[config.mk]
export PLATFORM = ihp-sg13g2
export DESIGN_NAME = radar_tx_strobe_sink_flat
export DESIGN_NICKNAME = d
export VERILOG_FILES = /design/src/rtl/radar_tx_strobe_sink_if.sv /design/src/rtl/radar_tx_strobe_sink.sv /design/src/flat_wrapper.sv
export SDC_FILE = /design/constraint.sdc
export NUM_CORES = 1
export LEC_CHECK = 0
export BUFFER_PORTS_ARGS = -buffer_cell sg13g2_buf_4
export CORE_MARGIN = 20
export CORE_UTILIZATION = 36
export CTS_CLUSTER_SIZE = 5
export DETAILED_ROUTE_END_ITERATION = 10
export MAX_ROUTING_LAYER = Metal4
export PLACE_DENSITY = 0.61
export REMOVE_ABC_BUFFERS = 1
export SLEW_MARGIN = 20
export SYNTH_ARGS = -nofsm -noshare
export SYNTH_HDL_FRONTEND = slang
export SYNTH_SLANG_ARGS = --single-unit
[constraint.sdc]
create_clock -name clk -period 3.8 [get_ports clk]
set_clock_uncertainty 0.15 [all_clocks]
set_input_delay 0.76 -clock clk [delete_from_list [all_inputs] [get_ports clk]]
set_output_delay 0.76 -clock clk [all_outputs]
set_load 0.01 [all_outputs]
[src/rtl/radar_tx_strobe_sink_if.sv]
// ---------------------------------------------------------------------------
// radar_tx_strobe_sink_if
//   AXI-Stream style sample link from the radar delay FIFO to the TX strobe
//   sink.
//   i_tdata  : sample (I/Q packed)
//   i_tvalid : sample present
//   i_tlast  : last sample of the packet
//   i_tready : sink accepts the sample this cycle
//   master : FIFO side (drives data/valid/last)
//   slave  : sink side (drives ready)
// ---------------------------------------------------------------------------
interface radar_tx_strobe_sink_if #(
  parameter int WIDTH = 32
);
  logic [WIDTH-1:0] i_tdata;
  logic             i_tvalid;
  logic             i_tlast;
  logic             i_tready;

  modport master (output i_tdata, output i_tvalid, output i_tlast, input i_tready);
  modport slave  (input i_tdata, input i_tvalid, input i_tlast, output i_tready);
endinterface

[src/rtl/radar_tx_strobe_sink.sv]
// ---------------------------------------------------------------------------
// radar_tx_strobe_sink
//   Drains one burst of burst_len samples from the delay FIFO into the radio
//   frontend, one sample per frontend strobe. Underruns (strobe with no sample)
//   and tlast/length mismatches are flagged, after which the rest of the packet
//   is discarded up to its tlast.
//
//   clk, reset_n   : clock, asynchronous active-low reset
//   clear          : synchronous soft reset, overrides every other input
//   start          : arm a burst of burst_len samples (ignored unless idle)
//   burst_len      : samples per burst, latched when start is accepted
//   s_axis         : sample stream from the FIFO (slave modport)
//   strobe         : frontend sample enable
//   tx_data/tx_stb : sample to the frontend, tx_stb marks a new sample
//   run            : burst armed or running
//   done           : clean burst completion pulse
//   err_underrun   : strobe arrived with no sample available
//   err_len        : tlast did not line up with burst_len
//   underrun_cnt   : saturating underrun count
// ---------------------------------------------------------------------------
module radar_tx_strobe_sink #(
  parameter int WIDTH    = 32,
  parameter int LEN_W    = 16,
  parameter int ERRCNT_W = 16
) (
  input  logic                clk,
  input  logic                reset_n,
  input  logic                clear,
  input  logic                start,
  input  logic [LEN_W-1:0]    burst_len,
  radar_tx_strobe_sink_if.slave s_axis,
  input  logic                strobe,
  output logic [WIDTH-1:0]    tx_data,
  output logic                tx_stb,
  output logic                run,
  output logic                done,
  output logic                err_underrun,
  output logic                err_len,
  output logic [ERRCNT_W-1:0] underrun_cnt
);

  typedef enum logic [1:0] {
    IDLE  = 2'd0,
    ARMED = 2'd1,
    RUN   = 2'd2,
    FLUSH = 2'd3
  } state_t;

  state_t           state;
  logic [LEN_W-1:0] len_q;
  logic [LEN_W-1:0] cnt_q;
  logic [LEN_W-1:0] cnt_next;
  logic             last_beat;
  logic             tready_c;

  assign cnt_next  = cnt_q + LEN_W'(1);
  assign last_beat = (cnt_next == len_q);

  // Ready follows the strobe while running so exactly one beat is pulled per
  // strobe; clear blocks it so an abandoned burst consumes nothing upstream.
  // NOTE: every always_comb output gets a default first, so no path leaves it
  // unassigned and no latch is inferred.
  always_comb begin
    tready_c = 1'b0;
    case (state)
      RUN:     tready_c = strobe;
      FLUSH:   tready_c = 1'b1;
      default: tready_c = 1'b0;
    endcase
    if (clear) tready_c = 1'b0;
  end

  assign s_axis.i_tready = tready_c;

  // NOTE: sequential state uses non-blocking assignments only, so every
  // register samples the pre-edge values of its neighbours.
  always_ff @(posedge clk or negedge reset_n) begin
    if (!reset_n) begin
      state        <= IDLE;
      len_q        <= '0;
      cnt_q        <= '0;
      tx_data      <= '0;
      tx_stb       <= 1'b0;
      run          <= 1'b0;
      done         <= 1'b0;
      err_underrun <= 1'b0;
      err_len      <= 1'b0;
      underrun_cnt <= '0;
    end else if (clear) begin
      state        <= IDLE;
      len_q        <= '0;
      cnt_q        <= '0;
      tx_data      <= '0;
      tx_stb       <= 1'b0;
      run          <= 1'b0;
      done         <= 1'b0;
      err_underrun <= 1'b0;
      err_len      <= 1'b0;
      underrun_cnt <= '0;
    end else begin
      // Pulses default low; tx_data holds unless a strobe is serviced.
      tx_stb       <= 1'b0;
      done         <= 1'b0;
      err_underrun <= 1'b0;
      err_len      <= 1'b0;

      case (state)
        IDLE: begin
          if (start && (burst_len != '0)) begin
            len_q <= burst_len;
            cnt_q <= '0;
            state <= ARMED;
            run   <= 1'b1;
          end
        end

        // Wait for the FIFO to hold data before honouring strobes.
        ARMED: begin
          if (s_axis.i_tvalid) state <= RUN;
        end

        RUN: begin
          if (strobe) begin
            tx_stb <= 1'b1;
            if (s_axis.i_tvalid) begin
              tx_data <= s_axis.i_tdata;
              cnt_q   <= cnt_next;
              if (last_beat) begin
                run <= 1'b0;
                if (s_axis.i_tlast) begin
                  done  <= 1'b1;
                  state <= IDLE;
                end else begin
                  // Packet is longer than the burst: drop the tail.
                  err_len <= 1'b1;
                  state   <= FLUSH;
                end
              end else if (s_axis.i_tlast) begin
                // Packet ended early: already at a packet boundary.
                err_len <= 1'b1;
                run     <= 1'b0;
                state   <= IDLE;
              end
            end else begin
              tx_data      <= '0;
              err_underrun <= 1'b1;
              run          <= 1'b0;
              state        <= FLUSH;
              if (underrun_cnt != {ERRCNT_W{1'b1}})
                underrun_cnt <= underrun_cnt + ERRCNT_W'(1);
            end
          end
        end

        // Discard beats until the packet boundary.
        FLUSH: begin
          if (s_axis.i_tvalid && s_axis.i_tlast) state <= IDLE;
        end

        default: state <= IDLE;
      endcase
    end
  end

endmodule

[src/flat_wrapper.sv]
// flat-port wrapper written by rule: the top's interface ports become plain ports
module radar_tx_strobe_sink_flat 
#(
  parameter int WIDTH    = 32,
  parameter int LEN_W    = 16,
  parameter int ERRCNT_W = 16
)
  (clk, reset_n, clear, start, burst_len, strobe, tx_data, tx_stb, run, done, err_underrun, err_len, underrun_cnt, s_axis_i_tdata, s_axis_i_tvalid, s_axis_i_tlast, s_axis_i_tready);
  radar_tx_strobe_sink_if #(.WIDTH(WIDTH)) s_axis_i ();
  input  logic clk;
  input  logic reset_n;
  input  logic clear;
  input  logic start;
  input  logic [LEN_W-1:0] burst_len;
  input  logic strobe;
  output logic [WIDTH-1:0] tx_data;
  output logic tx_stb;
  output logic run;
  output logic done;
  output logic err_underrun;
  output logic err_len;
  output logic [ERRCNT_W-1:0] underrun_cnt;
  input wire logic [$bits(s_axis_i.i_tdata)-1:0] s_axis_i_tdata;
  input wire logic [$bits(s_axis_i.i_tvalid)-1:0] s_axis_i_tvalid;
  input wire logic [$bits(s_axis_i.i_tlast)-1:0] s_axis_i_tlast;
  output wire logic [$bits(s_axis_i.i_tready)-1:0] s_axis_i_tready;
  assign s_axis_i.i_tdata = s_axis_i_tdata;
  assign s_axis_i.i_tvalid = s_axis_i_tvalid;
  assign s_axis_i.i_tlast = s_axis_i_tlast;
  assign s_axis_i_tready = s_axis_i.i_tready;
  radar_tx_strobe_sink #(.WIDTH(WIDTH), .LEN_W(LEN_W), .ERRCNT_W(ERRCNT_W)) u_core (.clk(clk), .reset_n(reset_n), .clear(clear), .start(start), .burst_len(burst_len), .s_axis(s_axis_i), .strobe(strobe), .tx_data(tx_data), .tx_stb(tx_stb), .run(run), .done(done), .err_underrun(err_underrun), .err_len(err_len), .underrun_cnt(underrun_cnt));
endmodule
==> reports/summary.md, run 1 <==
Maximum fanout along the worst path: 8. The tree is rooted in a buf_8. The number of buffers and inverters on the critical path is 5.

The wire-length estimate of the detail-placed layout is 13,400 um. The global-route total usage across every layer came out at 8.82%. The total number of tap cells is 0, and the vertical extent of the die is 189 um. The total clock sinks was 87. The detailed router finished its first iteration with 187 violations. Number of max-fanout violations in the final report: 1. The final cell count without fillers is 612. The average routed wire per standard cell is 27.2 um, and the power density normalized to cell area is 229 nW/um^2. After routing, the total negative slack on setup checks comes to 0 ps.

The tools report the post-cts resize count as 0. The share of Yosys cell area claimed by the top area cell type is 53.3%. TritonCTS built the clock tree. Number of antenna violations at the first check in global routing: 0. Yosys attributes the largest share of cell area to dfrbpq_1 53%, a22oi_1 6.9%, inv_1 4.5%.

The signal on the critical path passes through buf_4, nand3b_1, nor3_1, buf_1, buf_1, buf_1, a22oi_1, inv_1. The endpoint identified for the worst register-to-register timing path is u_core.err_len$_DFF_PN0_. The run gives 0 as the final count of pins violating max slew. The origin of the critical flop-to-flop path is u_core.cnt_q[4]$_DFFE_PN0P_. The detail route stage leaves a number of antenna-violating nets equal to 0. The floorplan step set the die width to 189 um.

The total overflow left after global routing is 0. The worst relative slew slack was 78.1%. The tools report the mapped cell area as 8000 um^2.

The net switching fraction of the power was 15.8%; the number of H-tree branching levels was 4. Setup repair after global routing left no endpoint under its margin. For this design the top-level I/O count stands at 109.

The commonest cells after synthesis are 87 x dfrbpq_1, 66 x inv_1, 51 x a22oi_1, 45 x nor2_1, 36 x o21ai_1. The instance area after placement is 9410 um^2, and the number of cells on the worst reg-to-reg path is 6. Hold timing on the final database bottoms out at a slack of 152 ps. The final core area utilization came out at 47.8%.

Largest delay contributor family on the critical path: buffers and inverters. The number of placed instances, taps included, is 586. The area growth from synthesis to layout is 27.7%. The checks that failed: max-fanout violations.

After detailed routing, the number of vias per cell comes to 6.18. Subtracting the final worst setup slack from the clock period gives 2140 ps. The data arrival at the endpoint of the critical path came out at 2170 ps. Synthesis handed over a netlist of 477 instances. For this design, the slowest cell found on the critical path is nor3_1. The run gives 37.4% as the starting density of the core. Counting distinct cell types in the post-synthesis netlist gives 35. Cell taking the most area after synthesis: dfrbpq_1. Internal power comes to 1.97 mW. Before CTS, the worst setup slack after placement is 1330 ps. Dividing the synthesized area by the synthesized cell count gives 16.8 um^2.

The final setup violation count is 0, and the first-pass GRT wire length is 26,300 um. The design draws 2.34 mW. Across the VDD grid, the largest voltage drop is 0.00328 V. The transition time at the pin with the least slew margin came out at 550 ps. The logs give 39.5% for the clock share of power and 35,700 um^2 for the area of the die. The upper clock frequency limit is 467 MHz, and the count of synthesis-stage warnings from yosys is 1. For the via count of the first global-routing pass, the log shows 3,893. Summed over all layers, the routed wires come to 16,600 um.

The finished cells cover 10,200 um^2. The logs give 5 for the first-pass iteration count of the detailed router and 0 for the number of hold violations in the final report. The net count of the finished layout is 660.

After floorplanning, the core was divided into 38 placement rows. For the worst setup path, the data required time is 3830 ps. Max-cap violations in this run came to 0.

The most numerous cell type found on the critical path is buf_1. After clock tree synthesis, the clock-pin slew on the worst setup and hold paths is 30 ps. The worst hold path was traced through 2 stages. The worst setup path is launched from an input pin. The remaining design rule violation count was 0; the count of vias placed by the detailed router was 3,784.

Largest net degree at the start of global routing: 17. The tools report the power share of the combinational group as 5.6%. TritonCTS created 17 clock buffers. The number of buffers added on ports is 108, and the relative contribution of sequential cells to total power is 54.9%. The critical path in this run is classified as in -> reg. For the area of the core, the log shows 21,400 um^2. In this run the worst hold path is classified as reg -> reg. No sink is reached through more buffers than the 2 on the longest clock path.

Post-CTS timing repair inserted 0 buffers for setup. dfrbpq_1 is the most common cell in the netlist. The tools report the startpoint of the tightest hold check path as u_core.tx_data[5]$_DFFE_PN0P_.

The tools report the final weighted congestion in routability-driven placement as 0.698. For this design the total switching power over the nets is 370 uW. The number of antenna diodes in the final layout is 0. The tools report the hold-fix buffer count after cts as 0. For this run, the leading register cell type out of synthesis is dfrbpq_1. STA classifies the critical path endpoint as a flop. The register bit total from synthesis works out to 87. The flow ran to the end, but the final reports show violations.

Dividing the final minimum period by the clock period gives 56.4%. The clock network latency to the later pin of the worst-skew pair is 290 ps. The worst path meets setup with 1660 ps of slack. The run gives 53.3% as the sequential share of the synthesized area. The tools report the hold-critical path endpoint as u_core.tx_data[5]$_DFFE_PN0P_. Across all register-to-register paths, the minimum setup slack is 1690 ps.

The delay of the slowest cell on the worst path came out at 320 ps. In the final layout, the share of cells above drive strength 1 is 21.9%. The leakage dissipation was 767 nW.
[cells in the final DEF (no fill, tap or decap), types with 9 or more instances in the layout]
master and instances:
inv_1 75, o21ai_1 36, xnor2_1 19, a21oi_1 12, nor3_1 11, buf_4 108
nand2_1 19, nand3_1 18, buf_1 38, xor2_1 9, nor2_1 45, a22oi_1 51
dfrbpq_1 87, buf_16 16, nand4_1 11
[power groups by stage]
stage,Clock (mW),Combinational [mW],Sequential [mW]
floorplan,0,0.0492,1.29
global placement,0,0.128,1.29
detailed placement,0,0.130,1.29
CTS,0.941,0.131,1.28
global route,0.976,0.144,1.29
finish,0.925,0.130,1.28
[worst max path at each step]
| stage | endpoint | startpoint | slack [ps] | cells after the start |
|---|---|---|---|---|
| finish | u_core.tx_data[19]$_DFFE_PN0P_ | strobe | 1660 | 8 |
| global route | u_core.tx_data[19]$_DFFE_PN0P_ | strobe | 1430 | 8 |
| CTS | u_core.tx_data[19]$_DFFE_PN0P_ | strobe | 1630 | 8 |
| detailed placement | u_core.tx_data[19]$_DFFE_PN0P_ | strobe | 1330 | 8 |
| global placement | u_core.cnt_q[10]$_DFFE_PN0P_ | burst_len[11] | 1410 | 9 |
| floorplan | u_core.cnt_q[11]$_DFFE_PN0P_ | strobe | 760 | 4 |
[final cells by class]
| class | count | area [um^2] |
|---|---|---|
| timing repair buffer | 146 | 1840 |
| fill | 1244 | 11200 |
| inverter | 67 | 370 |
| clock inverter | 9 | 49.0 |
| clock buffer | 17 | 749 |
| sequential | 87 | 4260 |
| multi-input combinational | 286 | 2940 |
[tightest hold or removal path, cell delays in order (launching register included)]
cell and delay (ps):
dfrbpq_1 180, a22oi_1 60, inv_1 30
[metal layers]
layer | GRT usage (%) | wire length (um) | vias up
Metal4 | 0 | 219 | 0
Metal2 | 16.1 | 9110 | 1765
Metal3 | 9.99 | 7300 | 63
Metal5 | - | 0 | -
Metal1 | - | - | 1956
[cell families (layout without fill, tap and decap cells)]
logic type / count (synthesis) / in the layout / synth area share (%)
muxes: 3 / 3 / 0.681
and+or+nand+nor: 150 / 150 / 17.6
DFF: 87 / 87 / 53.3
AOI/OAI and AO/OA: 105 / 105 / 13.4
xor gates and xnor gates: 28 / 28 / 5.08
buffers and inverters: 104 / 239 / 9.96
[sequential cells by signal, summed over array words and instances, names as in the netlist]
register	cells
u_core.err_len	1
u_core.state	2
u_core.len_q	16
u_core.err_underrun	1
u_core.underrun_cnt	16
u_core.done	1
u_core.tx_data	32
u_core.run	1
u_core.cnt_q	16
u_core.tx_stb	1
No activity file was read; power rests on OpenSTA's default activity.
==> run 2, diff against run 1 <==
- ABC_AREA: unset -> 1
- PLACE_DENSITY: 0.61 -> 0.62
- clock period: 3.8 -> 2.16 ns (I/O delays scaled with it)
==> run 2 against run 1 <==
Against the previous run: the run still ends with max-fanout violations unresolved; sequential power up 87%; largest cell class unchanged; sequential share of layout area down 0.42 points; hold slack lost 15 ps; cell area increased by 1.1%; setup slack worse by 1600 ps; register-to-register slack got worse by 1600 ps; utilization grew 3.5 points; synthesized cell count up 4.0%; via count fell by 2.7%.
==> reports/summary.md, run 2 <==
The average routed wire per standard cell is 23.8 um. The number of CTS-inserted buffers is 17, and the maximum fanout along the worst path is 4. For this run, the share of the core covered by cells in the final layout is 51.3%.

The run gives 20,100 um^2 as the area of the core. The final weighted congestion in routability-driven placement is 0.623, and the post-placement worst setup slack is -38.8 ps. For this run, the register share of the synthesized area comes to 56.6%. First-pass iteration count of the detailed router: 4. The worst setup path is captured at a flop. The remaining design rule violation count is 0, and the number of antenna violations at the first check in global routing is 0.

The data arrival at the endpoint of the critical path was 2100 ps. Register ranked first by flip-flop count: u_core.tx_data. The maximum count of clock buffers along a single path was 2; the setup slack of the critical path after layout was 67.1 ps. Number of buffers added on ports: 108. The mux cell area share after synthesis is 0%. The total power of the final layout was 4.56 mW; the count of vias placed by the detailed router was 3,683.

The logs give 4 for the number of H-tree branching levels and 147 for the number of design-rule violations left by the first detailed-router iteration. The detail route stage leaves a number of antenna-violating nets equal to 0. The logs give 0 for the final count of pins violating max slew and 0 for the total global routing overflow. The tools report the starting density of the core as 37.4%. Summing the areas of all compound-gate instances in the mapped netlist gives 10.6% of the synthesized area. Wire segments on Metal4 add up to 155 um in the final route. For the number of maximum-capacitance constraint violations, the log shows 0. VDD sags by at most 0.0132 V.

The mapped netlist covers 7530 um^2. The final reports fail on max-fanout violations. The clock transition time at the flip-flop clock pins of the worst setup and hold paths is 30 ps. For this design, the sink count on the clock tree is 87. In the final timing run, aggregate negative setup slack is 0 ps. After detailed routing, the number of vias per cell comes to 5.44. The number of different library cells in the post-synthesis netlist was 22. The count of synthesis-stage warnings from yosys came out at 1. The run gives 17 as the largest net degree at the start of global routing. By area the synthesized netlist is led by dfrbpq_1 57%, nand2_1 12%, o21ai_1 8.3%. The origin of the critical flop-to-flop path was u_core.cnt_q[2]$_DFFE_PN0P_. Number of instances in the synthesized netlist: 496.

From synthesis to final layout, the design area changed by 37.2%. The kind of start point of the critical path was a flop. The worst hold-check path type was reg -> reg. Cell with the most instances after synthesis: nand2_1.

The tools report the startpoint of the tightest hold check path as u_core.cnt_q[8]$_DFFE_PN0P_. In the synthesized netlist, the cells that appear most often are 122 x nand2_1, 87 x dfrbpq_1, 84 x inv_1, 69 x o21ai_1, 26 x nor2_1. The worst relative slew slack is 79.9%, and the number of hold violations in the final report is 0. Among all flip-flop cells after synthesis, the most frequent one is dfrbpq_1. The library cells used most frequently in the layout, excluding fill and tap cells, are 117 x nand2_1, 109 x buf_4, 93 x inv_1. The analysis attributes to cell leakage a power of 685 nW.

The HPWL after detailed placement is 12,900 um. The first-pass GRT wire length is 25,400 um. The number of max-fanout violations in the final report was 1; the number of ports placed on the die boundary was 109.

After synthesis the netlist holds a flip-flop and latch count of 87. The flow ran to the end, but the final reports show violations. After detailed placement, the total cell area comes to 9360 um^2. The cell taking the most area after synthesis is dfrbpq_1. The routed design could run at a clock period as short as 2090 ps.

Area of all placed cells without fillers: 10,300 um^2. The simple-gate area share of the yosys netlist is 22.7%, and the transition time at the pin with the least slew margin is 504 ps. Global routing consumed, over all layers together, 9.01% of the routing resources. The fraction of synthesized cell area in xor and xnor cells works out to 2.70%. TritonCTS built the clock tree. 0 antenna diodes ended up in the layout.

The power density normalized to cell area was 441 nW/um^2. The register with the most flip-flops in the layout has 32 of them. The library cell used most frequently in the layout, excluding fill and tap cells, is nand2_1.

The vertical extent of the die is 185 um. Combinational family with the most area after synthesis: simple AND/OR/NAND/NOR gates. Static timing analysis puts the maximum clock frequency at 478 MHz. The run gives 0 as the total number of tap cells. The length of routed Metal3 wiring was 6740 um. The part of the cycle the worst path needs works out to 96.9%. After synthesis, the mean cell area works out to 15.2 um^2. The tools report the via count of the first global-routing pass as 3,936. The total number of placement rows was 37; the sum of routed wire segments on Metal2 was 9240 um. The overall die width is 185 um, and the worst path required time is 2170 ps.

Ratio of cells with drive above 1 in the final layout: 22.6%. The worst setup path is of the reg -> reg kind. The run gives 0 as the hold-fix buffer count after cts.

The tools report the library cell used as clock root buffer as buf_8. The die covers 34,100 um^2. The clock network latency to the later pin of the worst-skew pair was 290 ps. The most critical setup path has its startpoint at u_core.cnt_q[2]$_DFFE_PN0P_. Summed over all layers, the routed wires come to 16,100 um.

The net count of the finished layout is 725. Setup repair after global routing could not meet its margin everywhere. Setup violations remaining at the end of the flow were counted as 0. After synthesis, the largest area contributor takes up 56.6% of total cell area.

The tools report the number of filler instances in the final layout as 1,159.
[run 2: repair_timing]
item	CTS	global route
setup buffers	0	14
pin swaps	0	11
endpoints found under the setup margin	13	20
endpoints found under the hold margin	0	0
gates resized for setup	2	15
[run 2: routing by layer]
metal | global-route usage (%) | part of all wire (%) | up-vias
Metal1 | - | - | 2006
Metal4 | 0 | 0.96 | 0
Metal5 | - | 0 | -
Metal3 | 9.88 | 42 | 40
Metal2 | 16.9 | 57 | 1637
[run 2: area by class of cell]
| class | instances | area, um^2 | share of cell area [%] |
|---|---|---|---|
| Inverter | 84 | 457 | 4.43 |
| Clock inverter | 9 | 49.0 | 0.474 |
| Timing Repair Buffer | 169 | 2050 | 19.8 |
| Sequential cell | 87 | 4270 | 41.3 |
| Multi-Input combinational cell | 311 | 2760 | 26.7 |
| Clock buffer | 17 | 749 | 7.26 |
[run 2: logic make-up (layout without fill, tap and decap cells)]
kind of cell / after synthesis / count (layout)
simple gates: 213 / 213
compound gates: 84 / 84
flops: 87 / 87
buf+inv: 98 / 279
xor+xnor: 14 / 14
[run 2: power by group]
part	switching, mW	total [mW]	internal [mW]
logic	0.297	0.518	0.221
registers	0.0501	2.40	2.35
clock network	0.514	1.63	1.12
[run 2: final timing paths]
kind / end / slack, ps / cells after the start
min: u_core.cnt_q[8]$_DFFE_PN0P_ / 140 / 2
min in group asynchronous: u_core.err_len$_DFF_PN0_ / 340 / 2
max: u_core.done$_DFF_PN0_ / 70 / 12
min reg2reg: u_core.cnt_q[8]$_DFFE_PN0P_ / 140 / 2
max in group asynchronous: u_core.underrun_cnt[3]$_DFFE_PN0P_ / 1110 / 3
max reg2reg: u_core.done$_DFF_PN0_ / 70 / 12
[run 2: critical path, stage by stage (launching register included)]
cell      delay, ps
dfrbpq_2        190
nand3_1         130
nor3_2          160
nand4_1         190
nor3_2          110
nand3_1         160
nor3_2          160
xnor2_1         160
xnor2_1         130
nand3_1         130
buf_1           100
nand2b_1        100
nor2_1           80
[run 2: stage by stage]
stage	cells	hold WS, ps
CTS	663	132
finish	677	137
floorplan	482	118
global placement	637	134
detailed placement	637	132
global route	677	123
==> run 3, diff against run 2 <==
- RECOVER_POWER: unset -> 25
==> run 3 against run 2 <==
Against the previous run: the flow still finishes with violations (max-fanout violations); global-route usage is the same; combinational power hardly changed; clock-buffer cell count stayed put; sequential power barely moved; non-clock buffer count stayed put; via count grew 0.49%; fmax hardly changed; die area unchanged; setup slack better by 0.60 ps; critical path type unchanged; critical endpoint unchanged; largest cell class unchanged.
==> reports/summary.md, run 3 (synthesis results as in run 2) <==
The run finished, with violations left. The final reports fail on max-fanout violations. The maximum fanout along the worst path is 4, and the area taken by flip-flops and latches is 4270 um^2. The die is 185 um tall. Detailed placement finished with a half-perimeter wire length of 12,900 um.

For this design, the CTS-stage hold fixing added 0 buffers. The area of all placed cells without fillers is 10,300 um^2, and the power density normalized to cell area is 442 nW/um^2. The count of nets left with antenna violations once routing finished came out at 0. The number of max-fanout violations in the final report came out at 1. Dividing the detail-routed wire length by the instance count gives 23.8 um.

Summed over all nets, wire length on Metal4 after detailed routing comes to 212 um. The number of buffers added on ports came out at 108. The setup path with the least slack is of type reg -> reg.

The final count of pins violating max slew was 0. The ratio of cells with drive above 1 in the final layout is 22.0%. The kind of start point of the critical path was a flop. The net switching fraction of the power works out to 18.9%. Of the total power, registers draw 52.8%. For this configuration, the core starts out at a cell density of 37.4%. The register with the most flip-flops in the layout has 32 of them. The routed layout has 3,701 vias. Setup repair after global routing could not meet its margin everywhere. For this floorplan the total number of well-tap instances is 0.

The average vias per placed instance is 5.47, and the number of ports placed on the die boundary is 109. Ranked by flip-flop count, first place goes to u_core.tx_data. The filler cells instantiated in the layout total 1,162. The clock network is responsible for 35.9% of the overall power. TritonCTS built the clock tree. Static timing analysis puts the maximum clock frequency at 478 MHz.

Headroom to the max-slew limit came out at 79.9%. For the largest net degree at the start of global routing, the log shows 17. For the via count of the first global-routing pass, the log shows 3,936. Global-route total usage across every layer: 9.01%. The tools report the hold-critical path endpoint as u_core.cnt_q[8]$_DFFE_PN0P_. The number of cells on the worst hold path came out at 2. The multi-input gate area in the final layout is 2760 um^2. Clock-pin slew was measured on the worst setup and hold paths at 30 ps.

After the flow finishes, the layout carries non-filler instances totaling 677. In this run, CTS created clock tree buffers numbering 17. Wire segments on Metal3 add up to 6740 um in the final route. In the final routing, the length of wire on Metal2 measures 9150 um.

The overall die width came out at 185 um. The area overhead of the layout relative to synthesis is 36.8%, and the transition time at the pin with the least slew margin is 505 ps. The worst-case IR drop observed on VDD is 0.0132 V. The library cell used most frequently in the layout, excluding fill and tap cells, is nand2_1.

The tools report the maximum count of clock buffers along a single path as 2. Measured in cells, the most critical reg-to-reg path has a length of 12. Setup violations remaining at the end of the flow were counted as 0. The remaining design rule violation count was 0.

In this run the register-to-register setup slack is 70 ps. The first global-routing pass estimated 25,400 um of wire. The area of the die is 34,100 um^2, and the worst path required time is 2170 ps. 0 antenna diodes ended up in the layout. The total area inside the core boundary comes to 20,100 um^2.

The H-tree was split into 4 levels. The tools report the library cell used as clock root buffer as buf_8. The worst path in the final design needs a cycle of 2090 ps, including I/O delays and setup. The clock network latency to the later pin of the worst-skew pair is 290 ps. The placed instances occupy a cell area of 9360 um^2. The number of hold violations in the final report was 0. The tool flagged a number of max-cap violations equal to 0. The endpoint identified for the worst register-to-register timing path is u_core.done$_DFF_PN0_.

For the total number of placement rows, the log shows 37. The final weighted congestion in routability-driven placement came out at 0.623. The critical path capture point type is a flop.

Summed over all cells, the static leakage comes to 686 nW. The number of design-rule violations left by the first detailed-router iteration came out at 156. The startpoint identified for the worst hold timing path is u_core.cnt_q[8]$_DFFE_PN0P_. Summed over all nets, the switching power comes to 860 uW. After global routing the overflow that remains totals 0. The logs give 3.69 mW for the internal power of the cells and 0 for the number of antenna violations at the first check in global routing. Leaving out fill and tap cells, the most frequent cells in the layout are 117 x nand2_1, 108 x buf_4, 93 x inv_1. The first detailed-routing pass took 4 iterations. The part of the cycle the worst path needs is 96.9%. The path class of the tightest hold or removal check is reg -> reg.

The tools report the number of placed instances, taps included as 637. In this run the critical register-to-register path is launched from u_core.cnt_q[2]$_DFFE_PN0P_. In this run, the combinational gates consume 11.3% of the power. CTS saw 87 sinks. Wires add up to 16,100 um.

The final-stage net count was 725; the data arrival at the endpoint of the critical path was 2100 ps.
-- run 3: changes by cell type in the layout (fill, tap and decap cells not counted) --
cell	previous run	this run
buf_1	51	55
buf_2	8	6
buf_4	109	108
buf_8	2	1
-- run 3: layer usage --
metal,global-route usage [%],up-vias,share of wire [%]
Metal1,-,2007,-
Metal2,16.9,1656,57
Metal3,9.88,38,42
Metal4,0,0,1.3
Metal5,-,-,0
-- run 3: stage by stage --
step | power [mW] | worst slack (ps) | hold slack (ps) | TNS (ps) | utilization, %
2_1_floorplan | 2.67 | -68.6 | 118 | -260 | -
3_3_place_gp | 2.93 | 39.3 | 134 | 0 | 46.5
3_5_place_dp | 2.94 | -38.8 | 132 | -146 | 46.5
4_1_cts | 4.58 | 61.0 | 132 | 0 | 50.5
5_1_grt | 4.72 | -104 | 123 | -499 | 51.1
6_report | 4.55 | 67.7 | 137 | 0 | 51.1
-- run 3: worst max path at each step --
stage                                       start                                  to  slack [ps]
5_1_grt               u_core.cnt_q[0]$_DFFE_PN0P_         u_core.state[1]$_DFFE_PN0P_        -100
2_1_floorplan                              strobe            u_core.err_len$_DFF_PN0_         -70
4_1_cts        u_core.underrun_cnt[0]$_DFFE_PN0P_  u_core.underrun_cnt[9]$_DFFE_PN0P_          60
3_3_place_gp   u_core.underrun_cnt[0]$_DFFE_PN0P_  u_core.underrun_cnt[9]$_DFFE_PN0P_          40
6_report              u_core.cnt_q[2]$_DFFE_PN0P_               u_core.done$_DFF_PN0_          70
3_5_place_dp   u_core.underrun_cnt[0]$_DFFE_PN0P_  u_core.underrun_cnt[9]$_DFFE_PN0P_         -40
-- run 3: timing repair --
item                                    CTS  global route
setup buffers                             0            14
pin swaps                                 0            11
resized for setup                         2            15
endpoints found under the setup margin   13            20
-- run 3: cell type report --
| class | count | share of cell area [%] |
|---|---|---|
| flip-flops and latches | 87 | 41.4 |
| multi-input cells | 311 | 26.8 |
| repair buffers | 169 | 19.6 |
| clock buffers | 17 | 7.28 |
| inverters | 84 | 4.44 |
| clock inverters | 9 | 0.476 |
-- run 3: critical path, stage by stage, from the launching register on --
cell	delay, ps
dfrbpq_2	190
nand3_1	130
nor3_2	160
nand4_1	190
nor3_2	110
nand3_1	170
nor3_2	160
xnor2_1	160
xnor2_1	130
nand3_1	130
buf_1	100
nand2b_1	100
nor2_1	70
-- run 3: power by group through the flow --
stage          combinational (mW)  sequential, mW  clock (mW)
2_1_floorplan               0.248            2.42           0
3_3_place_gp                0.509            2.42           0
3_5_place_dp                0.517            2.42           0
4_1_cts                     0.519            2.40        1.66
5_1_grt                     0.583            2.41        1.72
6_report                    0.515            2.40        1.63
